===== config.mk =====
export PLATFORM = asap7
export DESIGN_NAME = fetch_sequencer
export DESIGN_NICKNAME = d
export VERILOG_FILES = /design/src/rtl/fetch_pkg.sv /design/src/rtl/next_pc_gen.sv /design/src/rtl/fetch_sequencer.sv
export SDC_FILE = /design/constraint.sdc
export NUM_CORES = 1
export LEC_CHECK = 0
export BUFFER_PORTS_ARGS = -buffer_cell BUFx2_ASAP7_75t_R
export CORE_MARGIN = 1
export CORE_UTILIZATION = 40
export CORNER = TC
export DETAILED_ROUTE_END_ITERATION = 10
export GPL_ROUTABILITY_DRIVEN = 0
export PLACE_DENSITY_LB_ADDON = 0.12
export SLEW_MARGIN = 40
export SYNTH_ARGS = -nofsm -noshare
export SYNTH_HDL_FRONTEND = slang
export SYNTH_SLANG_ARGS = --single-unit

===== constraint.sdc =====
# times in ps, capacitances in fF
create_clock -name clk -period 970 [get_ports clk]
set_clock_uncertainty 20 [all_clocks]
set_input_delay 145.5 -clock clk [delete_from_list [all_inputs] [get_ports clk]]
set_output_delay 145.5 -clock clk [all_outputs]
set_load 0.5 [all_outputs]

===== src/rtl/fetch_pkg.sv =====
// -----------------------------------------------------------------------------
// fetch_pkg
// Shared definitions for the instruction-fetch sequencer: the FSM state
// encoding, the instruction width and the sequential PC increment.
// -----------------------------------------------------------------------------
package fetch_pkg;

    localparam int ILEN    = 32;  // instruction word width
    localparam int PC_STEP = 4;   // byte distance between sequential instructions

    typedef enum logic [2:0] {
        ST_BOOT    = 3'd0,  // single cycle after reset
        ST_REQ     = 3'd1,  // instruction-memory request outstanding
        ST_DELIVER = 3'd2,  // instruction presented to execute
        ST_HALT    = 3'd3,  // stopped by halt, terminal until reset
        ST_TRAP    = 3'd4   // stopped by misaligned redirect, terminal until reset
    } fetch_state_e;

endpackage : fetch_pkg


===== src/rtl/next_pc_gen.sv =====
// -----------------------------------------------------------------------------
// next_pc_gen
// Purely combinational next-PC selection for the fetch sequencer.
//
// Ports:
//   pc          in  XLEN  current program counter
//   jump_flag   in  1     taken branch / jump
//   jalr        in  1     register-based target; bit 0 of the target is cleared
//   jump_target in  XLEN  redirect target
//   next_pc     out XLEN  redirect target when jumping, else pc + PC_STEP
//   misaligned  out 1     jumping to a target whose bits [1:0] are non-zero
// -----------------------------------------------------------------------------
module next_pc_gen
    import fetch_pkg::*;
#(
    parameter int XLEN = 32
) (
    input  logic [XLEN-1:0] pc,
    input  logic            jump_flag,
    input  logic            jalr,
    input  logic [XLEN-1:0] jump_target,
    output logic [XLEN-1:0] next_pc,
    output logic            misaligned
);

    logic [XLEN-1:0] target;

    // A register-based target drops bit 0 before the alignment check, so an
    // odd jalr target that is otherwise word aligned is still legal.
    assign target     = jalr ? {jump_target[XLEN-1:1], 1'b0} : jump_target;
    assign next_pc    = jump_flag ? target : pc + XLEN'(PC_STEP);
    assign misaligned = jump_flag && (target[1:0] != 2'b00);

endmodule : next_pc_gen


===== src/rtl/fetch_sequencer.sv =====
// -----------------------------------------------------------------------------
// fetch_sequencer
// Instruction-fetch sequencer: owns the PC, issues one instruction-memory
// request at a time, presents the returned word to execute and advances the
// PC (sequential or redirect) when execute accepts it. Also tracks halt,
// misaligned-redirect trap and retired-instruction count.
//
// Ports:
//   clk, rst_n       clock; synchronous active-low reset
//   imem_req/addr    out  fetch request and address (addr = pc)
//   imem_ack/rdata   in   memory response and instruction word
//   inst_valid/inst/inst_pc  out  instruction presented to execute
//   inst_ready       in   execute accepts inst this cycle
//   jump_flag, jalr, jump_target, halt  in  control qualified by accept
//   halted           out  sequencer stopped by halt
//   misalign_trap    out  sticky trap flag; trap_pc holds the bad target
//   retire_cnt       out  accepted-instruction count, wraps at 2^32
// -----------------------------------------------------------------------------
module fetch_sequencer
    import fetch_pkg::*;
#(
    parameter int              XLEN     = 32,
    parameter logic [XLEN-1:0] RESET_PC = '0
) (
    input  logic            clk,
    input  logic            rst_n,
    output logic            imem_req,
    output logic [XLEN-1:0] imem_addr,
    input  logic            imem_ack,
    input  logic [ILEN-1:0] imem_rdata,
    output logic            inst_valid,
    output logic [ILEN-1:0] inst,
    output logic [XLEN-1:0] inst_pc,
    input  logic            inst_ready,
    input  logic            jump_flag,
    input  logic            jalr,
    input  logic [XLEN-1:0] jump_target,
    input  logic            halt,
    output logic            halted,
    output logic            misalign_trap,
    output logic [XLEN-1:0] trap_pc,
    output logic [31:0]     retire_cnt
);

    fetch_state_e    state_q,   state_d;
    logic [XLEN-1:0] pc_q,      pc_d;
    logic [ILEN-1:0] inst_q,    inst_d;
    logic [XLEN-1:0] inst_pc_q, inst_pc_d;
    logic            trap_q,    trap_d;
    logic [XLEN-1:0] trap_pc_q, trap_pc_d;
    logic [31:0]     retire_q,  retire_d;

    logic [XLEN-1:0] npc;
    logic            npc_misaligned;

    next_pc_gen #(
        .XLEN(XLEN)
    ) u_next_pc_gen (
        .pc          (pc_q),
        .jump_flag   (jump_flag),
        .jalr        (jalr),
        .jump_target (jump_target),
        .next_pc     (npc),
        .misaligned  (npc_misaligned)
    );

    // Next-state and datapath update.
    always_comb begin
        // NOTE: every signal gets a default first so no path leaves it
        // unassigned; otherwise synthesis infers a latch.
        state_d   = state_q;
        pc_d      = pc_q;
        inst_d    = inst_q;
        inst_pc_d = inst_pc_q;
        trap_d    = trap_q;
        trap_pc_d = trap_pc_q;
        retire_d  = retire_q;

        unique case (state_q)
            ST_BOOT: state_d = ST_REQ;

            ST_REQ: begin
                if (imem_ack) begin
                    inst_d    = imem_rdata;
                    inst_pc_d = pc_q;
                    state_d   = ST_DELIVER;
                end
            end

            ST_DELIVER: begin
                if (inst_ready) begin
                    retire_d = retire_q + 32'd1;
                    // halt wins over both redirect and trap.
                    if (halt) begin
                        pc_d    = pc_q + XLEN'(PC_STEP);
                        state_d = ST_HALT;
                    end else if (npc_misaligned) begin
                        // npc carries the (jalr-adjusted) target when jumping.
                        trap_d    = 1'b1;
                        trap_pc_d = npc;
                        state_d   = ST_TRAP;
                    end else begin
                        pc_d    = npc;
                        state_d = ST_REQ;
                    end
                end
            end

            ST_HALT, ST_TRAP: state_d = state_q;

            default: state_d = ST_BOOT;
        endcase
    end

    always_ff @(posedge clk) begin
        // NOTE: reset is sampled on the clock edge (synchronous), and all
        // state uses non-blocking assignments so every register updates from
        // the pre-edge values.
        if (!rst_n) begin
            state_q   <= ST_BOOT;
            pc_q      <= RESET_PC;
            inst_q    <= '0;
            inst_pc_q <= '0;
            trap_q    <= 1'b0;
            trap_pc_q <= '0;
            retire_q  <= '0;
        end else begin
            state_q   <= state_d;
            pc_q      <= pc_d;
            inst_q    <= inst_d;
            inst_pc_q <= inst_pc_d;
            trap_q    <= trap_d;
            trap_pc_q <= trap_pc_d;
            retire_q  <= retire_d;
        end
    end

    // Handshake outputs decode the state register only: no input-to-output path.
    assign imem_req      = (state_q == ST_REQ);
    assign inst_valid    = (state_q == ST_DELIVER);
    assign halted        = (state_q == ST_HALT);
    assign imem_addr     = pc_q;
    assign inst          = inst_q;
    assign inst_pc       = inst_pc_q;
    assign misalign_trap = trap_q;
    assign trap_pc       = trap_pc_q;
    assign retire_cnt    = retire_q;

endmodule : fetch_sequencer


===== asap7_excerpts/config.mk =====
# Excerpt of asap7/config.mk
# A value set with ?= is a default, which the design's own settings replace.
export DONT_USE_CELLS          = *x1p*_ASAP7* *xp*_ASAP7*
export DONT_USE_CELLS          += SDF* ICG*
export IO_PLACER_H             ?= M4
export IO_PLACER_V             ?= M5
export MIN_ROUTING_LAYER       ?= M2
export MIN_CLK_ROUTING_LAYER   ?= M4
export MAX_ROUTING_LAYER       ?= M7

===== asap7_excerpts/tech.lef =====
# Excerpt of asap7/lef/asap7_tech_1x_201209.lef
LAYER M1
  TYPE ROUTING ;
  DIRECTION VERTICAL ;
  PITCH 0.036 ;
  WIDTH 0.018 ;
END M1
LAYER M2
  TYPE ROUTING ;
  DIRECTION HORIZONTAL ;
  WIDTH 0.018 ;
  PITCH 0.045 0.036 ;
END M2
LAYER M3
  TYPE ROUTING ;
  DIRECTION VERTICAL ;
  PITCH 0.036 ;
  WIDTH 0.018 ;
END M3
LAYER M4
  TYPE ROUTING ;
  DIRECTION HORIZONTAL ;
  PITCH 0.048 ;
  WIDTH 0.024 ;
END M4
LAYER M5
  TYPE ROUTING ;
  DIRECTION VERTICAL ;
  PITCH 0.048 ;
  WIDTH 0.024 ;
END M5
LAYER M6
  TYPE ROUTING ;
  DIRECTION HORIZONTAL ;
  PITCH 0.064 ;
  WIDTH 0.032 ;
END M6
LAYER M7
  TYPE ROUTING ;
  DIRECTION VERTICAL ;
  PITCH 0.064 ;
  WIDTH 0.032 ;
  TYPE ROUTING ;
  DIRECTION VERTICAL ;
END M7
# Excerpt of asap7/lef/asap7sc7p5t_28_R_1x_220121a.lef
SITE asap7sc7p5t
  CLASS CORE ;
  SIZE 0.054 BY 0.270 ;
END asap7sc7p5t

===== asap7_excerpts/setRC.tcl =====
# Excerpt of asap7/setRC.tcl
# Resistance in kohm and capacitance in fF, per um of wire. Final timing uses extracted values instead.
set_layer_rc -layer M2 -resistance 4.62311E-02 -capacitance 1.84542E-01
set_layer_rc -layer M3 -resistance 3.63251E-02 -capacitance 1.53955E-01
set_layer_rc -layer M4 -resistance 2.03083E-02 -capacitance 1.89434E-01
set_layer_rc -layer M5 -resistance 1.93005E-02 -capacitance 1.71593E-01
set_layer_rc -layer M6 -resistance 1.18619E-02 -capacitance 1.76146E-01
set_layer_rc -layer M7 -resistance 1.25311E-02 -capacitance 1.47030E-01
set_wire_rc -signal -resistance 3.23151E-02 -capacitance 1.73323E-01
set_wire_rc -clock -resistance 5.13971E-02 -capacitance 1.44549E-01

===== asap7_excerpts/cells.lib =====
/* Excerpt of the cell library that the flow read, with its values unchanged. Cells: for some kinds
   of gate, the type with the most total area after synthesis (run 1). Some cells of the worst setup
   path after synthesis (run 1) are included. Some of that path's arcs have their delay table, in
   full. Of an arc's conditions, only those that set its delay on the path are kept. Units and
   nominal conditions, the same in each file, are given once. Everything else is left out. */
/* asap7/lib/NLDM/asap7sc7p5t_AO_RVT_TT_nldm_211120.lib.gz */
library (asap7sc7p5t_AO_RVT_TT_nldm_211120) {
  delay_model : table_lookup;
  capacitive_load_unit (1,ff);
  leakage_power_unit : "1pW";
  time_unit : "1ps";
  voltage_unit : "1V";
  input_threshold_pct_fall : 50;
  input_threshold_pct_rise : 50;
  nom_temperature : 25;
  nom_voltage : 0.7;
  output_threshold_pct_fall : 50;
  output_threshold_pct_rise : 50;
  slew_lower_threshold_pct_fall : 10;
  slew_lower_threshold_pct_rise : 10;
  slew_upper_threshold_pct_fall : 90;
  slew_upper_threshold_pct_rise : 90;
  operating_conditions (PVT_0P7V_25C) {
    process : 1;
    temperature : 25;
    voltage : 0.7;
  }
  lu_table_template (delay_template_7x7_x1) {
    variable_1 : input_net_transition;
    variable_2 : total_output_net_capacitance;
  }
  cell (AOI21x1_ASAP7_75t_R) {
    area : 0.11664;
    pin (Y) {
      direction : output;
      function : "(!A1 * !B) + (!A2 * !B)";
      max_capacitance : 23.04;
      timing () {
        related_pin : "B";
        timing_sense : negative_unate;
        timing_type : combinational;
        when : "(A1 * !A2)";
        cell_rise (delay_template_7x7_x1) {
          index_1 ("5, 10, 20, 40, 80, 160, 320");
          index_2 ("0.36, 0.72, 1.44, 2.88, 5.76, 11.52, 23.04");
          values ( \
            "8.80199, 10.2761, 13.1697, 18.8431, 30.0584, 52.3643, 96.8933", \
            "10.3047, 11.7541, 14.7002, 20.4118, 31.6265, 53.9589, 98.4339", \
            "13.0771, 14.8806, 17.9231, 23.5692, 34.8207, 57.2122, 101.641", \
            "16.8376, 19.17, 23.2923, 30.0869, 41.5055, 63.7484, 108.211", \
            "21.7051, 24.8988, 30.3837, 39.5375, 54.1464, 77.5279, 121.396", \
            "28.1571, 32.4026, 39.7459, 52.1511, 71.3536, 102.296, 149.052", \
            "36.7224, 42.3474, 52.0501, 68.4358, 94.4841, 135.466, 197.9" \
          );
        }
      }
    }
    pin (A1) {
      direction : input;
      capacitance : 1.11252;
      rise_capacitance : 1.09883;
      fall_capacitance : 1.11252;
    }
    pin (A2) {
      direction : input;
      capacitance : 0.963289;
      rise_capacitance : 0.963289;
      fall_capacitance : 0.962465;
    }
    pin (B) {
      direction : input;
      capacitance : 1.13437;
      rise_capacitance : 1.13437;
      fall_capacitance : 1.1324;
    }
  }
}
/* asap7/lib/NLDM/asap7sc7p5t_INVBUF_RVT_TT_nldm_220122.lib.gz */
library (asap7sc7p5t_INVBUF_RVT_TT_nldm_211120) {
  lu_table_template (delay_template_7x7_x1) {
    variable_1 : input_net_transition;
    variable_2 : total_output_net_capacitance;
  }
  cell (BUFx2_ASAP7_75t_R) {
    area : 0.0729;
    leakage_power () {
      value : 136.426;
    }
    pin (Y) {
      direction : output;
      function : "A";
      max_capacitance : 92.16;
      timing () {
        related_pin : "A";
        timing_sense : positive_unate;
        timing_type : combinational;
        cell_rise (delay_template_7x7_x1) {
          index_1 ("5, 10, 20, 40, 80, 160, 320");
          index_2 ("1.44, 2.88, 5.76, 11.52, 23.04, 46.08, 92.16");
          values ( \
            "17.1391, 20.4947, 26.5415, 38.1179, 60.9729, 106.576, 197.685", \
            "18.9382, 22.2233, 28.3809, 39.8884, 62.7182, 108.327, 199.436", \
            "22.2077, 25.515, 31.5351, 43.0399, 65.9169, 111.526, 202.637", \
            "27.6291, 31.04, 37.1229, 48.6769, 71.4952, 117.088, 208.215", \
            "34.9755, 38.488, 44.615, 56.2311, 79.1033, 124.755, 215.846", \
            "44.65, 48.4698, 54.6971, 66.3408, 89.2373, 135.164, 226.117", \
            "56.8816, 61.3067, 67.9985, 79.7046, 102.412, 148.057, 239.265" \
          );
        }
      }
    }
    pin (A) {
      direction : input;
      capacitance : 0.534279;
      rise_capacitance : 0.534279;
      fall_capacitance : 0.53423;
    }
  }
  cell (INVx1_ASAP7_75t_R) {
    area : 0.04374;
    leakage_power () {
      value : 51.1588;
    }
    pin (Y) {
      direction : output;
      function : "!A";
      max_capacitance : 46.08;
    }
    pin (A) {
      direction : input;
      capacitance : 0.619928;
      rise_capacitance : 0.619928;
      fall_capacitance : 0.619647;
    }
  }
}
/* asap7/lib/NLDM/asap7sc7p5t_OA_RVT_TT_nldm_211120.lib.gz */
library (asap7sc7p5t_OA_RVT_TT_nldm_211120) {
  lu_table_template (delay_template_7x7_x1) {
    variable_1 : input_net_transition;
    variable_2 : total_output_net_capacitance;
  }
  cell (OA211x2_ASAP7_75t_R) {
    area : 0.11664;
    leakage_power () {
      value : 158.446;
    }
    pin (Y) {
      direction : output;
      function : "(A1 * B * C) + (A2 * B * C)";
      max_capacitance : 92.16;
    }
    pin (A1) {
      direction : input;
      capacitance : 0.488092;
      rise_capacitance : 0.483123;
      fall_capacitance : 0.488092;
    }
    pin (A2) {
      direction : input;
      capacitance : 0.516908;
      rise_capacitance : 0.516651;
      fall_capacitance : 0.516908;
    }
    pin (B) {
      direction : input;
      capacitance : 0.393812;
      rise_capacitance : 0.393812;
      fall_capacitance : 0.387549;
    }
    pin (C) {
      direction : input;
      capacitance : 0.404454;
      rise_capacitance : 0.404454;
      fall_capacitance : 0.395856;
    }
  }
  cell (OA21x2_ASAP7_75t_R) {
    area : 0.10206;
    pin (Y) {
      direction : output;
      function : "(A1 * B) + (A2 * B)";
      max_capacitance : 92.16;
      timing () {
        related_pin : "A1";
        timing_sense : positive_unate;
        timing_type : combinational;
        cell_rise (delay_template_7x7_x1) {
          index_1 ("5, 10, 20, 40, 80, 160, 320");
          index_2 ("1.44, 2.88, 5.76, 11.52, 23.04, 46.08, 92.16");
          values ( \
            "21.0349, 24.7127, 31.0961, 42.888, 65.8592, 111.526, 202.702", \
            "22.5516, 26.2269, 32.6024, 44.4034, 67.3865, 113.053, 204.213", \
            "25.8528, 29.4723, 35.859, 47.6353, 70.6087, 116.278, 207.46", \
            "31.4207, 35.1185, 41.488, 53.3278, 76.3307, 122.024, 213.208", \
            "39.0918, 42.889, 49.3248, 61.2205, 84.3366, 130.022, 221.215", \
            "49.5126, 53.5061, 60.0619, 71.9549, 95.0135, 140.977, 232.102", \
            "62.9081, 67.4055, 74.4146, 86.3333, 109.276, 155.125, 246.276" \
          );
        }
      }
    }
    pin (A1) {
      direction : input;
      capacitance : 0.554684;
      rise_capacitance : 0.547145;
      fall_capacitance : 0.554684;
    }
    pin (A2) {
      direction : input;
      capacitance : 0.584891;
      rise_capacitance : 0.583924;
      fall_capacitance : 0.584891;
    }
    pin (B) {
      direction : input;
      capacitance : 0.572654;
      rise_capacitance : 0.572654;
      fall_capacitance : 0.565111;
    }
  }
}
/* asap7/lib/NLDM/asap7sc7p5t_SEQ_RVT_TT_nldm_220123.lib */
library (asap7sc7p5t_SEQ_RVT_TT_nldm_220123) {
  cell (DFFHQNx1_ASAP7_75t_R) {
    area : 0.2916;
    leakage_power () {
      value : 229.737;
    }
    pin (QN) {
      direction : output;
      function : "IQN";
      max_capacitance : 46.08;
    }
    pin (CLK) {
      direction : input;
      capacitance : 0.474736;
      rise_capacitance : 0.474467;
      fall_capacitance : 0.474736;
    }
    pin (D) {
      direction : input;
      capacitance : 0.558822;
      rise_capacitance : 0.558822;
      fall_capacitance : 0.555706;
    }
    ff (IQN,IQNN) {
      clocked_on : "CLK";
      next_state : "!D";
    }
  }
}
/* asap7/lib/NLDM/asap7sc7p5t_SIMPLE_RVT_TT_nldm_211120.lib.gz */
library (asap7sc7p5t_SIMPLE_RVT_TT_nldm_211120) {
  cell (NAND2x1_ASAP7_75t_R) {
    area : 0.08748;
    leakage_power () {
      value : 91.2355;
    }
    pin (Y) {
      direction : output;
      function : "(!A) + (!B)";
      max_capacitance : 46.08;
    }
    pin (A) {
      direction : input;
      capacitance : 0.990183;
      rise_capacitance : 0.990183;
      fall_capacitance : 0.953971;
    }
    pin (B) {
      direction : input;
      capacitance : 0.990331;
      rise_capacitance : 0.988843;
      fall_capacitance : 0.990331;
    }
  }
}

## The excerpt's cells in the synthesized netlist (run 1)

Cells by type:

| cell | count | area of all instances (um^2) |
|---|---|---|
| DFFHQNx1 | 164 | 47.822 |
| OA211x2 | 101 | 11.781 |
| OA21x2 | 77 | 7.859 |
| INVx1 | 177 | 7.742 |
| BUFx2 | 70 | 5.103 |
| NAND2x1 | 50 | 4.374 |
| AOI21x1 | 7 | 0.816 |
| types not in the excerpt (24) | 316 | 33.257 |
| all cells | 962 | 118.754 |

## Cell delays on the worst setup path before layout (run 1)

Ideal clock, no wire load.

- Kind: input-to-reg
- Arrival at the input port: 145.5 ps

Arcs:

| cell | pins | edges | input slew (ps) | fanout | load (fF) | cell delay (ps) |
|---|---|---|---|---|---|---|
| BUFx2 | A to Y | rise to rise | 0.0 | 9 | 4.78 | 22.7 |
| INVx1 | A to Y | rise to fall | 24.7 | 8 | 4.47 | 25.2 |
| NAND2x1 | A to Y | fall to rise | 33.9 | 9 | 4.94 | 38.1 |
| BUFx2 | A to Y | rise to rise | 52.8 | 10 | 5.90 | 39.8 |
| BUFx2 | A to Y | rise to rise | 30.4 | 10 | 7.10 | 37.1 |
| OAI21x1 | B to Y | rise to fall | 35.0 | 1 | 1.13 | 16.9 |
| AOI21x1 | B to Y | fall to rise | 18.6 | 1 | 0.55 | 13.6 |
| OA21x2 | A1 to Y | rise to rise | 16.1 | 1 | 0.56 | 22.3 |

- Arrival time: 361.2 ps
- Required time: 932.6 ps
- Slack: 571.3 ps

==> results of run 1 <==
## worst max-delay path, delay by kind of cell
kind	cells	cell delay, ps
AOI/OAI and AO/OA	2	45
and+or+nand+nor	2	122
buffers and inverters	5	163
## per-stage QoR
| stage | cell area [um^2] | instances |
|---|---|---|
| final | 143 | 1291 |
| after global routing | 143 | 1291 |
| after CTS | 142 | 1289 |
| after detailed placement | 136 | 1257 |
| after global placement | 134 | 1250 |
| after floorplan | 119 | 962 |
## flip-flops by register name, summed over array words and instances, names as in the netlist
signal,flops
retire_cnt,32
misalign_trap,1
inst,32
imem_addr,32
trap_pc,32
inst_pc,32
state_q,3
## cell usage in the layout (no fill, tap or decap), types with 2 or more instances in the layout
cell type,netlist,final
OAI21x1,15,15
INVx5,0,2
BUFx2,70,236
AND4x1,7,7
BUFx4f,1,4
AND5x1,4,4
AO32x1,2,2
BUFx10,0,17
INVx1,177,177
OR4x1,33,33
BUFx24,0,5
AO21x1,27,26
BUFx16f,0,2
OA21x2,77,77
AOI21x1,7,7
NOR2x1,13,13
OR3x1,45,45
AND3x1,39,39
AOI211x1,4,4
OA211x2,101,101
BUFx3,1,4
BUFx6f,4,2
AO221x1,4,4
DFFHQNx1,164,164
AND2x2,18,18
XNOR2x2,14,14
AO31x2,8,8
AOI221x1,2,2
OR5x1,20,20
NAND2x1,50,50
OR2x2,49,49
NAND3x1,3,3
## cell type report
class / instances / area, um^2 / share of cell area (%)
clock buffers: 25 / 5.54 / 3.88
clock inverters: 7 / 1.21 / 0.848
inverters: 177 / 7.74 / 5.43
multi-input cells: 545 / 57.3 / 40.2
flip-flops and latches: 164 / 47.8 / 33.5
well taps: 126 / 3.67 / 2.57
repair buffers: 247 / 19.4 / 13.6
## power by group
part	switching, W	total, W	internal, W
registers	0.00000435	0.000216	0.000212
logic	0.0000255	0.0000533	0.0000278
clock network	0.0000850	0.000210	0.000125
total	0.000115	0.000480	0.000365
## per-layer routing
layer	part of all wire, %	vias up	track usage [%]
M1	-	3643	-
M2	44	5002	24.1
M3	42	594	16.5
M4	11	120	3.79
M5	3.3	2	2.15
M6	0.034	0	0
M7	0	-	0
## worst max path at each step
stage                         end  start  slack, ps
finish                trap_pc[25]   halt        527
global route          trap_pc[29]   halt        520
CTS                   trap_pc[29]   halt        529
detailed placement    trap_pc[29]   halt        441
global placement    imem_addr[24]   halt        407
floorplan           imem_addr[25]   halt        571
## kinds of logic (layout without fill, tap and decap cells)
group / count (synthesis) / count (layout) / share of synthesized area, %
simple gates: 283 / 283 / 22.3
compound gates: 247 / 247 / 23.9
buf+inv: 253 / 456 / 11.5
xor+xnor: 15 / 15 / 2.03
flops: 164 / 164 / 40.3
==> out/qor.csv, run 1 <==
stage,metric,value,unit
cts,clock-sinks,164,
drt,wl_per_cell,2.29,um
setup_path,critPathMaxFanout,30,
logic_synthesis,synth_top_area_share,40.3,%
logic_synthesis,synthTopCellsByArea,"DFFHQNx1 40%, OA211x2 9.9%, OA21x2 6.6%",
logic_synthesis,yosysTopAreaCell,DFFHQNx1,
timing,setup_slack,527,ps
global_routing,grt_pass1_vias,8234,
setup_path,reg2reg_depth,5,
setup_path,cpMostUsedCell,BUFx4f,
pwr,power_density,3360,mW/mm^2
timing,fin_setup_tns,0,ps
setup_path,worstSetupPathType,in2reg,
logic_synthesis,yosysMostFrequentCell,INVx1,
drt,ant_nets,0,
cts,cts_tree,built,
floorplanning,dieHeight,19.2,um
global_routing,grt_max_degree,68,
global_routing,grt_overflow,0,
setup_path,critPathLaunchType,input pin,
worst_hold_path,whs_endpoint,retire_cnt[16],
timing,worst_slew_pin_slew,160,ps
logic_synthesis,synthCells,962,
cells_and_area,fillers,1550,
timing,max_slew_margin,50.0,%
setup_path,r2r-end,imem_addr[18],
logic_synthesis,synth.cell_area,119,um^2
drt,vias,9361,
cts,clockRootBuffer,BUFx4,
worst_hold_path,worstHoldStart,retire_cnt[16],
flow_run,cap_violations,0,
worst_hold_path,whs_path_depth,1,
drt,first_iter_violations,212,
timing,slew_viol_final,0,
setup_path,critical_path.slowest_cell,AND2x2,
setup_path,endpoint_kind,flip-flop,
drt,dr.pass1.iters,6,
global_routing,grt_usage,9.46,%
logic_synthesis,yosysWarningCount,1,
global_routing,grt_pass1_wl,4450,um
floorplanning,initial_core_util,40.7,%
logic_synthesis,synthArstFlopShare,0,%
drt,m3_wirelength,1240,um
drt,wl_m2,1300,um
worst_hold_path,hold_class,reg2reg,
cells_and_area,nets,1223,
drt,drc,0,
timing,rsz0062_at_grt,no,
floorplanning,row_count,63,
timing,max_freq,2260,MHz
floorplanning,fp.dieArea,370,um^2
cts,htree_levels,4,
timing,timing.final.crit_share,45.7,%
pwr,vdd_drop_max,1.14,mV
logic_synthesis,ys_seq_elements,164,
place,dp_hpwl,2160,um
timing,setup_viol,0,
logic_synthesis,syn_nets,1033,
floorplanning,die_w,19.2,um
cts,cts_setup_buffers,0,
pwr,p_leak,144,nW
pwr,total_power,0.000480,W
drt,dr_wl_m4,324,um
setup_path,crit_required,1017,ps
setup_path,cp.arrival,489,ps
setup_path,slowest_delay,73,ps
drt,routed_via_density,7.25,
setup_path,reg2reg_from,imem_addr[2],
logic_synthesis,synth_common_cells,"177 x INVx1, 164 x DFFHQNx1, 101 x OA211x2, 77 x OA21x2, 70 x BUFx2",
logic_synthesis,seq_area_frac_synth,40.3,%
logic_synthesis,synthFlopType,DFFHQNx1,
cells_and_area,diodes,0,
timing,hold_slack,41.0,ps
status,outcome,"complete, no violations",
cts,hold_buffers,0,
logic_synthesis,avgSynthCellArea,0.123,um^2
cts,cts_resized,0,
cells_and_area,area_growth,20.2,%
cts,clkSlewWorstSetupHoldPaths,17,ps
cells_and_area,drive_above_1_share,47.1,%
cts,clkLatencyLatePin,86,ps
cts,cts_buffer_depth,2,
place,port_buffers,234,
logic_synthesis,yosysUniqueCellTypes,31,
place,pre_cts_ws,441,ps
setup_path,path_cells,BUFx2 -> INVx1 -> AND2x2 -> AND3x1 -> BUFx4f -> BUFx4f -> BUFx4f -> OA21x2 -> OA21x2,
timing,min_period,443,ps
cells_and_area,postLayoutCoreUtil,48.9,%
cts,cts_buffers,17,
drt,routed_wl,2960,um
setup_path,r2r_setup_slack,543,ps
floorplanning,coreArea,292,um^2
timing,hold_viol_final,0,
floorplanning,io_pins,235,
Power figures use the tool's default switching activity.
==> inputs of run 2 (changes only) <==
clock period = 465 ps   (was 970 ps; I/O delays follow)
==> out/qor.csv, run 2 (same netlist as run 1, synthesis figures left out) <==
stage,metric,value,unit,change
status,outcome,"complete, no violations",,
setup_path,critPathMaxFanout,20,,-33%
floorplanning,coreArea,292,um^2,unchanged
cts,cts_resized,0,,unchanged
global_routing,grt_pass1_wl,4490,um,+0.70%
cells_and_area,area_growth,20.1,%,about the same
timing,fin_setup_tns,0,ps,unchanged
global_routing,grt_max_degree,77,,+13%
cells_and_area,nets,1249,,+2.1%
global_routing,grt_usage,9.58,%,+0.12 points
cts,cts_buffer_depth,2,,unchanged
setup_path,crit_required,516,ps,-500 ps
cts,cts_tree,built,,
cts,clkSlewWorstSetupHoldPaths,19,ps,+3 ps
setup_path,worstSetupPathType,reg2reg,,
timing,hold_slack,3.80,ps,-37.2 ps
cts,cts_buffers,17,,unchanged
floorplanning,die_w,19.2,um,unchanged
floorplanning,initial_core_util,40.7,%,unchanged
cells_and_area,seq_area,47.8,um^2,unchanged
timing,setup_slack,73.8,ps,-453 ps
cells_and_area,layout_common_cells,"253 x BUFx2, 177 x INVx1, 164 x DFFHQNx1, 101 x OA211x2, 77 x OA21x2",,
cts,clockRootBuffer,BUFx4,,
timing,min_period,391,ps,
cells_and_area,postLayoutCoreUtil,48.8,%,about the same
drt,first_iter_violations,272,,+28%
timing,rsz0062_at_grt,no,,
timing,setup_viol,0,,unchanged
place,port_buffers,234,,unchanged
setup_path,endpoint_kind,flip-flop,,
cells_and_area,diodes,0,,unchanged
cts,hold_buffers,18,,+18
timing,hold_viol_final,0,,unchanged
drt,dr.pass1.iters,6,,unchanged
floorplanning,io_pins,235,,unchanged
timing,timing.final.crit_share,84.1,%,
timing,worst_slew_pin_slew,163,ps,+2.83 ps
cells_and_area,multi_input_area,57.3,um^2,about the same
drt,routed_wl,2980,um,+0.85%
place,dp_hpwl,2150,um,-0.42%
cts,htree_levels,4,,unchanged
cts,cts_setup_buffers,0,,unchanged
cells_and_area,final_common_cell,BUFx2,,
setup_path,cp.arrival,443,ps,-47 ps
floorplanning,dieHeight,19.2,um,unchanged
cts,clock-sinks,164,,unchanged
cells_and_area,drive_above_1_share,48.2,%,+1.1 points
pwr,vdd_drop_max,2.18,mV,+91%
setup_path,critPathLaunchType,flip-flop,,
timing,max_slew_margin,49.1,%,-0.88 points
floorplanning,fp.dieArea,370,um^2,unchanged
global_routing,grt_pass1_vias,8433,,+2.4%
drt,wl_per_cell,2.26,um,-1.1%
drt,ant_nets,0,,unchanged
timing,max_freq,2560,MHz,
cts,clkLatencyLatePin,87,ps,about the same
cells_and_area,final_cells,1317,,+2.0%
global_routing,grt_overflow,0,,unchanged
place,pre_cts_ws,76.5,ps,-365 ps
drt,vias,9411,,+0.53%
drt,drc,0,,unchanged
cells_and_area,fillers,1610,,+3.9%
pwr,power_density,6560,mW/mm^2,+95%
flow_run,cap_violations,0,,unchanged
timing,slew_viol_final,0,,unchanged
place,dp_cells,1265,,+0.64%
worst_hold_path,hold_class,in2reg,,
pwr,p_leak,143,nW,-1.0%
floorplanning,row_count,63,,unchanged
drt,routed_via_density,7.15,,-1.5%
[run 2: cell count changes in the layout (fill, tap and decap cells not counted), sizes merged]
cell / before / now
BUF: 272 / 294
INV: 182 / 186
[run 2: final cells by class]
class	count	share of cell area (%)
Clock buffer	21	2.87
Clock inverter	11	1.06
Inverter	177	5.43
Multi-Input combinational cell	545	40.2
Sequential cell	164	33.5
Tap cell	126	2.58
Timing Repair Buffer	273	14.4
[run 2: through the flow]
stage / area, um^2 / power (W)
after floorplan: 119 / 0.000538
after global placement: 136 / 0.000576
after detailed placement: 136 / 0.000576
after CTS: 142 / 0.000942
after global routing: 143 / 0.000960
final: 143 / 0.000936
[run 2: path summary, 6_finish.rpt]
path / start / to / slack, ps / cells past startpoint
setup / recovery: imem_addr[3] / imem_addr[18] / 74 / 5
hold / removal: jump_target[11] / trap_pc[11] / 4 / 3
setup reg to reg: imem_addr[3] / imem_addr[18] / 74 / 5
hold reg to reg: retire_cnt[16] / retire_cnt[16] / 42 / 1
[run 2: critical path, stage by stage (launching register included)]
cell and delay (ps):
DFFHQNx1 76, OR5x1 58, OR4x1 96, OR4x1 59
NAND3x1 22, AND5x1 42
[run 2: per-layer routing]
metal	part of all wire (%)	vias up	wire length, um	global-route usage (%)
M5	3.9	0	115	2.60
M4	12	118	347	4.12
M2	43	4983	1290	24.6
M3	41	615	1230	16.1
M1	-	3695	-	-
M7	0	-	0	0
M6	0	0	0	0
[run 2: power breakdown]
part / switching (W) / leakage [nW] / internal (W)
clock network: 0.000177 / 7.41 / 0.000195
logic: 0.0000546 / 99.0 / 0.0000584
registers: 0.00000828 / 36.2 / 0.000442
==> inputs of run 3 (changes only) <==
ABC_AREA = 1   (was default)
clock period = 350 ps   (was 465 ps; I/O delays follow)
==> out/qor.csv, run 3 <==
stage,metric,value,unit,change
status,outcome,"complete, no violations",,
drt,dr_wl_m4,293,um,-16%
cts,htree_levels,4,,unchanged
drt,first_iter_violations,138,,-49%
global_routing,grt_pass1_vias,9908,,+17%
setup_path,critPathLaunchType,flip-flop,,
cts,cts_buffers,17,,unchanged
logic_synthesis,syn_nets,1240,,+20%
logic_synthesis,yosysUniqueCellTypes,27,,-13%
logic_synthesis,synth_compound_area_share,25.0,%,+1.2 points
cells_and_area,seq_area,47.8,um^2,unchanged
setup_path,worstSetupPathType,reg2out,,
cts,clock-sinks,164,,unchanged
drt,ant_nets,0,,unchanged
logic_synthesis,synth.cell_area,138,um^2,+16%
pwr,total_power,0.00188,W,+100%
logic_synthesis,synthArstFlopShare,0,%,unchanged
floorplanning,row_count,68,,+7.9%
place,port_buffers,234,,unchanged
floorplanning,fp.dieArea,422,um^2,+14%
timing,setup_slack,24.8,ps,-49.0 ps
drt,wl_per_cell,2.08,um,-8.1%
logic_synthesis,synthCells,1169,,+22%
place,placed_cell_area,157,um^2,+16%
flow_run,cap_violations,0,,unchanged
logic_synthesis,yosysMostFrequentCell,INVx1,,
setup_path,path_cells,INVx1 -> AND3x1 -> BUFx2,,
cts,cts_setup_buffers,0,,unchanged
setup_path,slowest_delay,69,ps,-27 ps
cells_and_area,final_common_cell,BUFx2,,
drt,vias,10800,,+15%
timing,worst_slew_pin_slew,151,ps,-11.9 ps
drt,routed_via_density,6.62,,-7.4%
drt,routed_wl,3390,um,+14%
setup_path,cp.arrival,253,ps,-190 ps
cells_and_area,fillers,1910,,+19%
setup_path,critPathMaxFanout,5,,-75%
logic_synthesis,synthTopCellsByArea,"DFFHQNx1 35%, NAND2x1 11%, AOI21x1 6.7%",,
cts,cts_tree,built,,
setup_path,crit_required,278,ps,-239 ps
timing,hold_viol_final,0,,unchanged
logic_synthesis,synth_top_area_share,34.7,%,-5.5 points
cells_and_area,nets,1553,,+24%
timing,rsz0062_at_grt,no,,
cells_and_area,layout_common_cells,"335 x BUFx2, 194 x INVx1, 179 x NAND2x1, 164 x DFFHQNx1, 96 x NOR2x1",,
drt,wl_m2,1590,um,+23%
logic_synthesis,synthFlopType,DFFHQNx1,,
setup_path,endpoint_kind,output port,,
cells_and_area,final_area,170,um^2,+19%
floorplanning,coreArea,340,um^2,+16%
timing,fin_setup_tns,0,ps,unchanged
setup_path,critical_path.slowest_cell,DFFHQNx1,,
floorplanning,io_pins,235,,unchanged
floorplanning,initial_core_util,40.5,%,-0.18 points
logic_synthesis,seq_area_frac_synth,34.7,%,-5.5 points
global_routing,grt_max_degree,106,,+38%
logic_synthesis,synth_comb_area_leader,simple AND/OR/NAND/NOR gates,,
cts,clkSlewWorstSetupHoldPaths,17,ps,-2 ps
place,pre_cts_ws,25.2,ps,-51.4 ps
cts,clockRootBuffer,BUFx4,,
logic_synthesis,ys_seq_elements,164,,unchanged
cells_and_area,diodes,0,,unchanged
cells_and_area,multi_input_area,76.2,um^2,+33%
global_routing,grt_overflow,0,,unchanged
logic_synthesis,synthAdderAreaFrac,0,%,unchanged
worst_hold_path,hold_class,in2reg,,
drt,dr.pass1.iters,4,,-2
pwr,power_density,11100,mW/mm^2,+69%
timing,timing.final.crit_share,92.9,%,
logic_synthesis,avgSynthCellArea,0.118,um^2,-4.6%
floorplanning,dieHeight,20.5,um,+6.9%
drt,m3_wirelength,1410,um,+15%
place,dp_hpwl,2530,um,+18%
drt,drc,0,,unchanged
global_routing,grt_usage,9.70,%,+0.13 points
cells_and_area,area_growth,23.7,%,
cts,clkLatencyLatePin,86,ps,about the same
pwr,vdd_drop_max,3.45,mV,+58%
cells_and_area,drive_above_1_share,41.6,%,-6.6 points
logic_synthesis,yosysTopAreaCell,DFFHQNx1,,
cts,cts_buffer_depth,2,,unchanged
timing,max_slew_margin,52.8,%,+3.7 points
logic_synthesis,synth_simple_gate_area_share,28.1,%,+5.8 points
logic_synthesis,synth_xor_area_share,2.22,%,+0.20 points
timing,setup_viol,0,,unchanged
timing,min_period,325,ps,
global_routing,grt_pass1_wl,5260,um,+17%
pwr,p_leak,162,nW,+13%
logic_synthesis,synth_common_cells,"197 x INVx1, 179 x NAND2x1, 164 x DFFHQNx1, 96 x NOR2x1",,
logic_synthesis,yosysWarningCount,1,,unchanged
floorplanning,die_w,20.5,um,+6.9%
timing,slew_viol_final,0,,unchanged
timing,max_freq,3080,MHz,
## run 3: cell count changes after synthesis, sizes merged, moves of 20 or more
| cell | change |
|---|---|
| OR4 | -30 |
| OR3 | -44 |
| AO21 | +38 |
| AOI21 | +72 |
| OR5 | -20 |
| OR2 | -40 |
| AND2 | +21 |
| NAND2 | +138 |
| INV | +24 |
| OA211 | -36 |
| NOR2 | +91 |
## run 3: stage by stage
step | instances | util, % | hold slack (ps)
after floorplan | 1169 | - | 31.4
after global placement | 1501 | 46.1 | 33.5
after detailed placement | 1501 | 46.1 | 33.7
after CTS | 1629 | 50.0 | 0.108
after global routing | 1631 | 50.1 | 0.424
final | 1631 | 50.1 | 4.56
## run 3: worst paths after layout
path                                startpoint            end  slack, ps  cells after the start
worst max-delay path                state_q[0]       imem_req         25                      3
worst min-delay path            jump_target[0]     trap_pc[0]          5                      5
worst max register to register    imem_addr[4]  imem_addr[26]         29                      9
worst min register to register      trap_pc[2]     trap_pc[2]         34                      1
## run 3: kinds of logic (layout without fill, tap and decap cells)
logic type	after synthesis	in the layout
AND/OR/NAND/NOR	403	403
buffers and inverters	263	589
XOR/XNOR	19	19
AO/OA/AOI/OAI	320	320
flip-flops	164	164
## run 3: report_power, final
| group | switching, W | internal (W) | total (W) |
|---|---|---|---|
| clock | 0.000229 | 0.000343 | 0.000572 |
| sequential | 0.0000674 | 0.000701 | 0.000768 |
| combinational | 0.000271 | 0.000272 | 0.000543 |
## run 3: worst max-delay path: cells and delay by family (launching register included)
kind / cells / cell delay [ps]
and+or+nand+nor: 1 / 41
DFF: 1 / 69
buffers and inverters: 2 / 56
## run 3: routing by layer
layer  GRT usage (%)  share of wire (%)
M5              2.60                2.9
M3              16.5                 42
M6                 0                  0
M4              3.33                8.6
M2              25.4                 47
M7                 0                  0
## run 3: timing repair
action | 4_1_cts | 5_1_grt
gates resized for setup | 0 | 0
endpoints found under the hold margin | 74 | 2
hold buffers | 96 | 2
setup endpoints to repair | 0 | 0
## run 3: area by class of cell
| class | count | share of cell area (%) |
|---|---|---|
| Multi-Input combinational cell | 742 | 44.8 |
| Sequential cell | 164 | 28.1 |
| Timing Repair Buffer | 356 | 15.9 |
| Inverter | 201 | 5.22 |
| Clock buffer | 27 | 3.31 |
| Tap cell | 136 | 2.33 |
| Clock inverter | 5 | 0.420 |
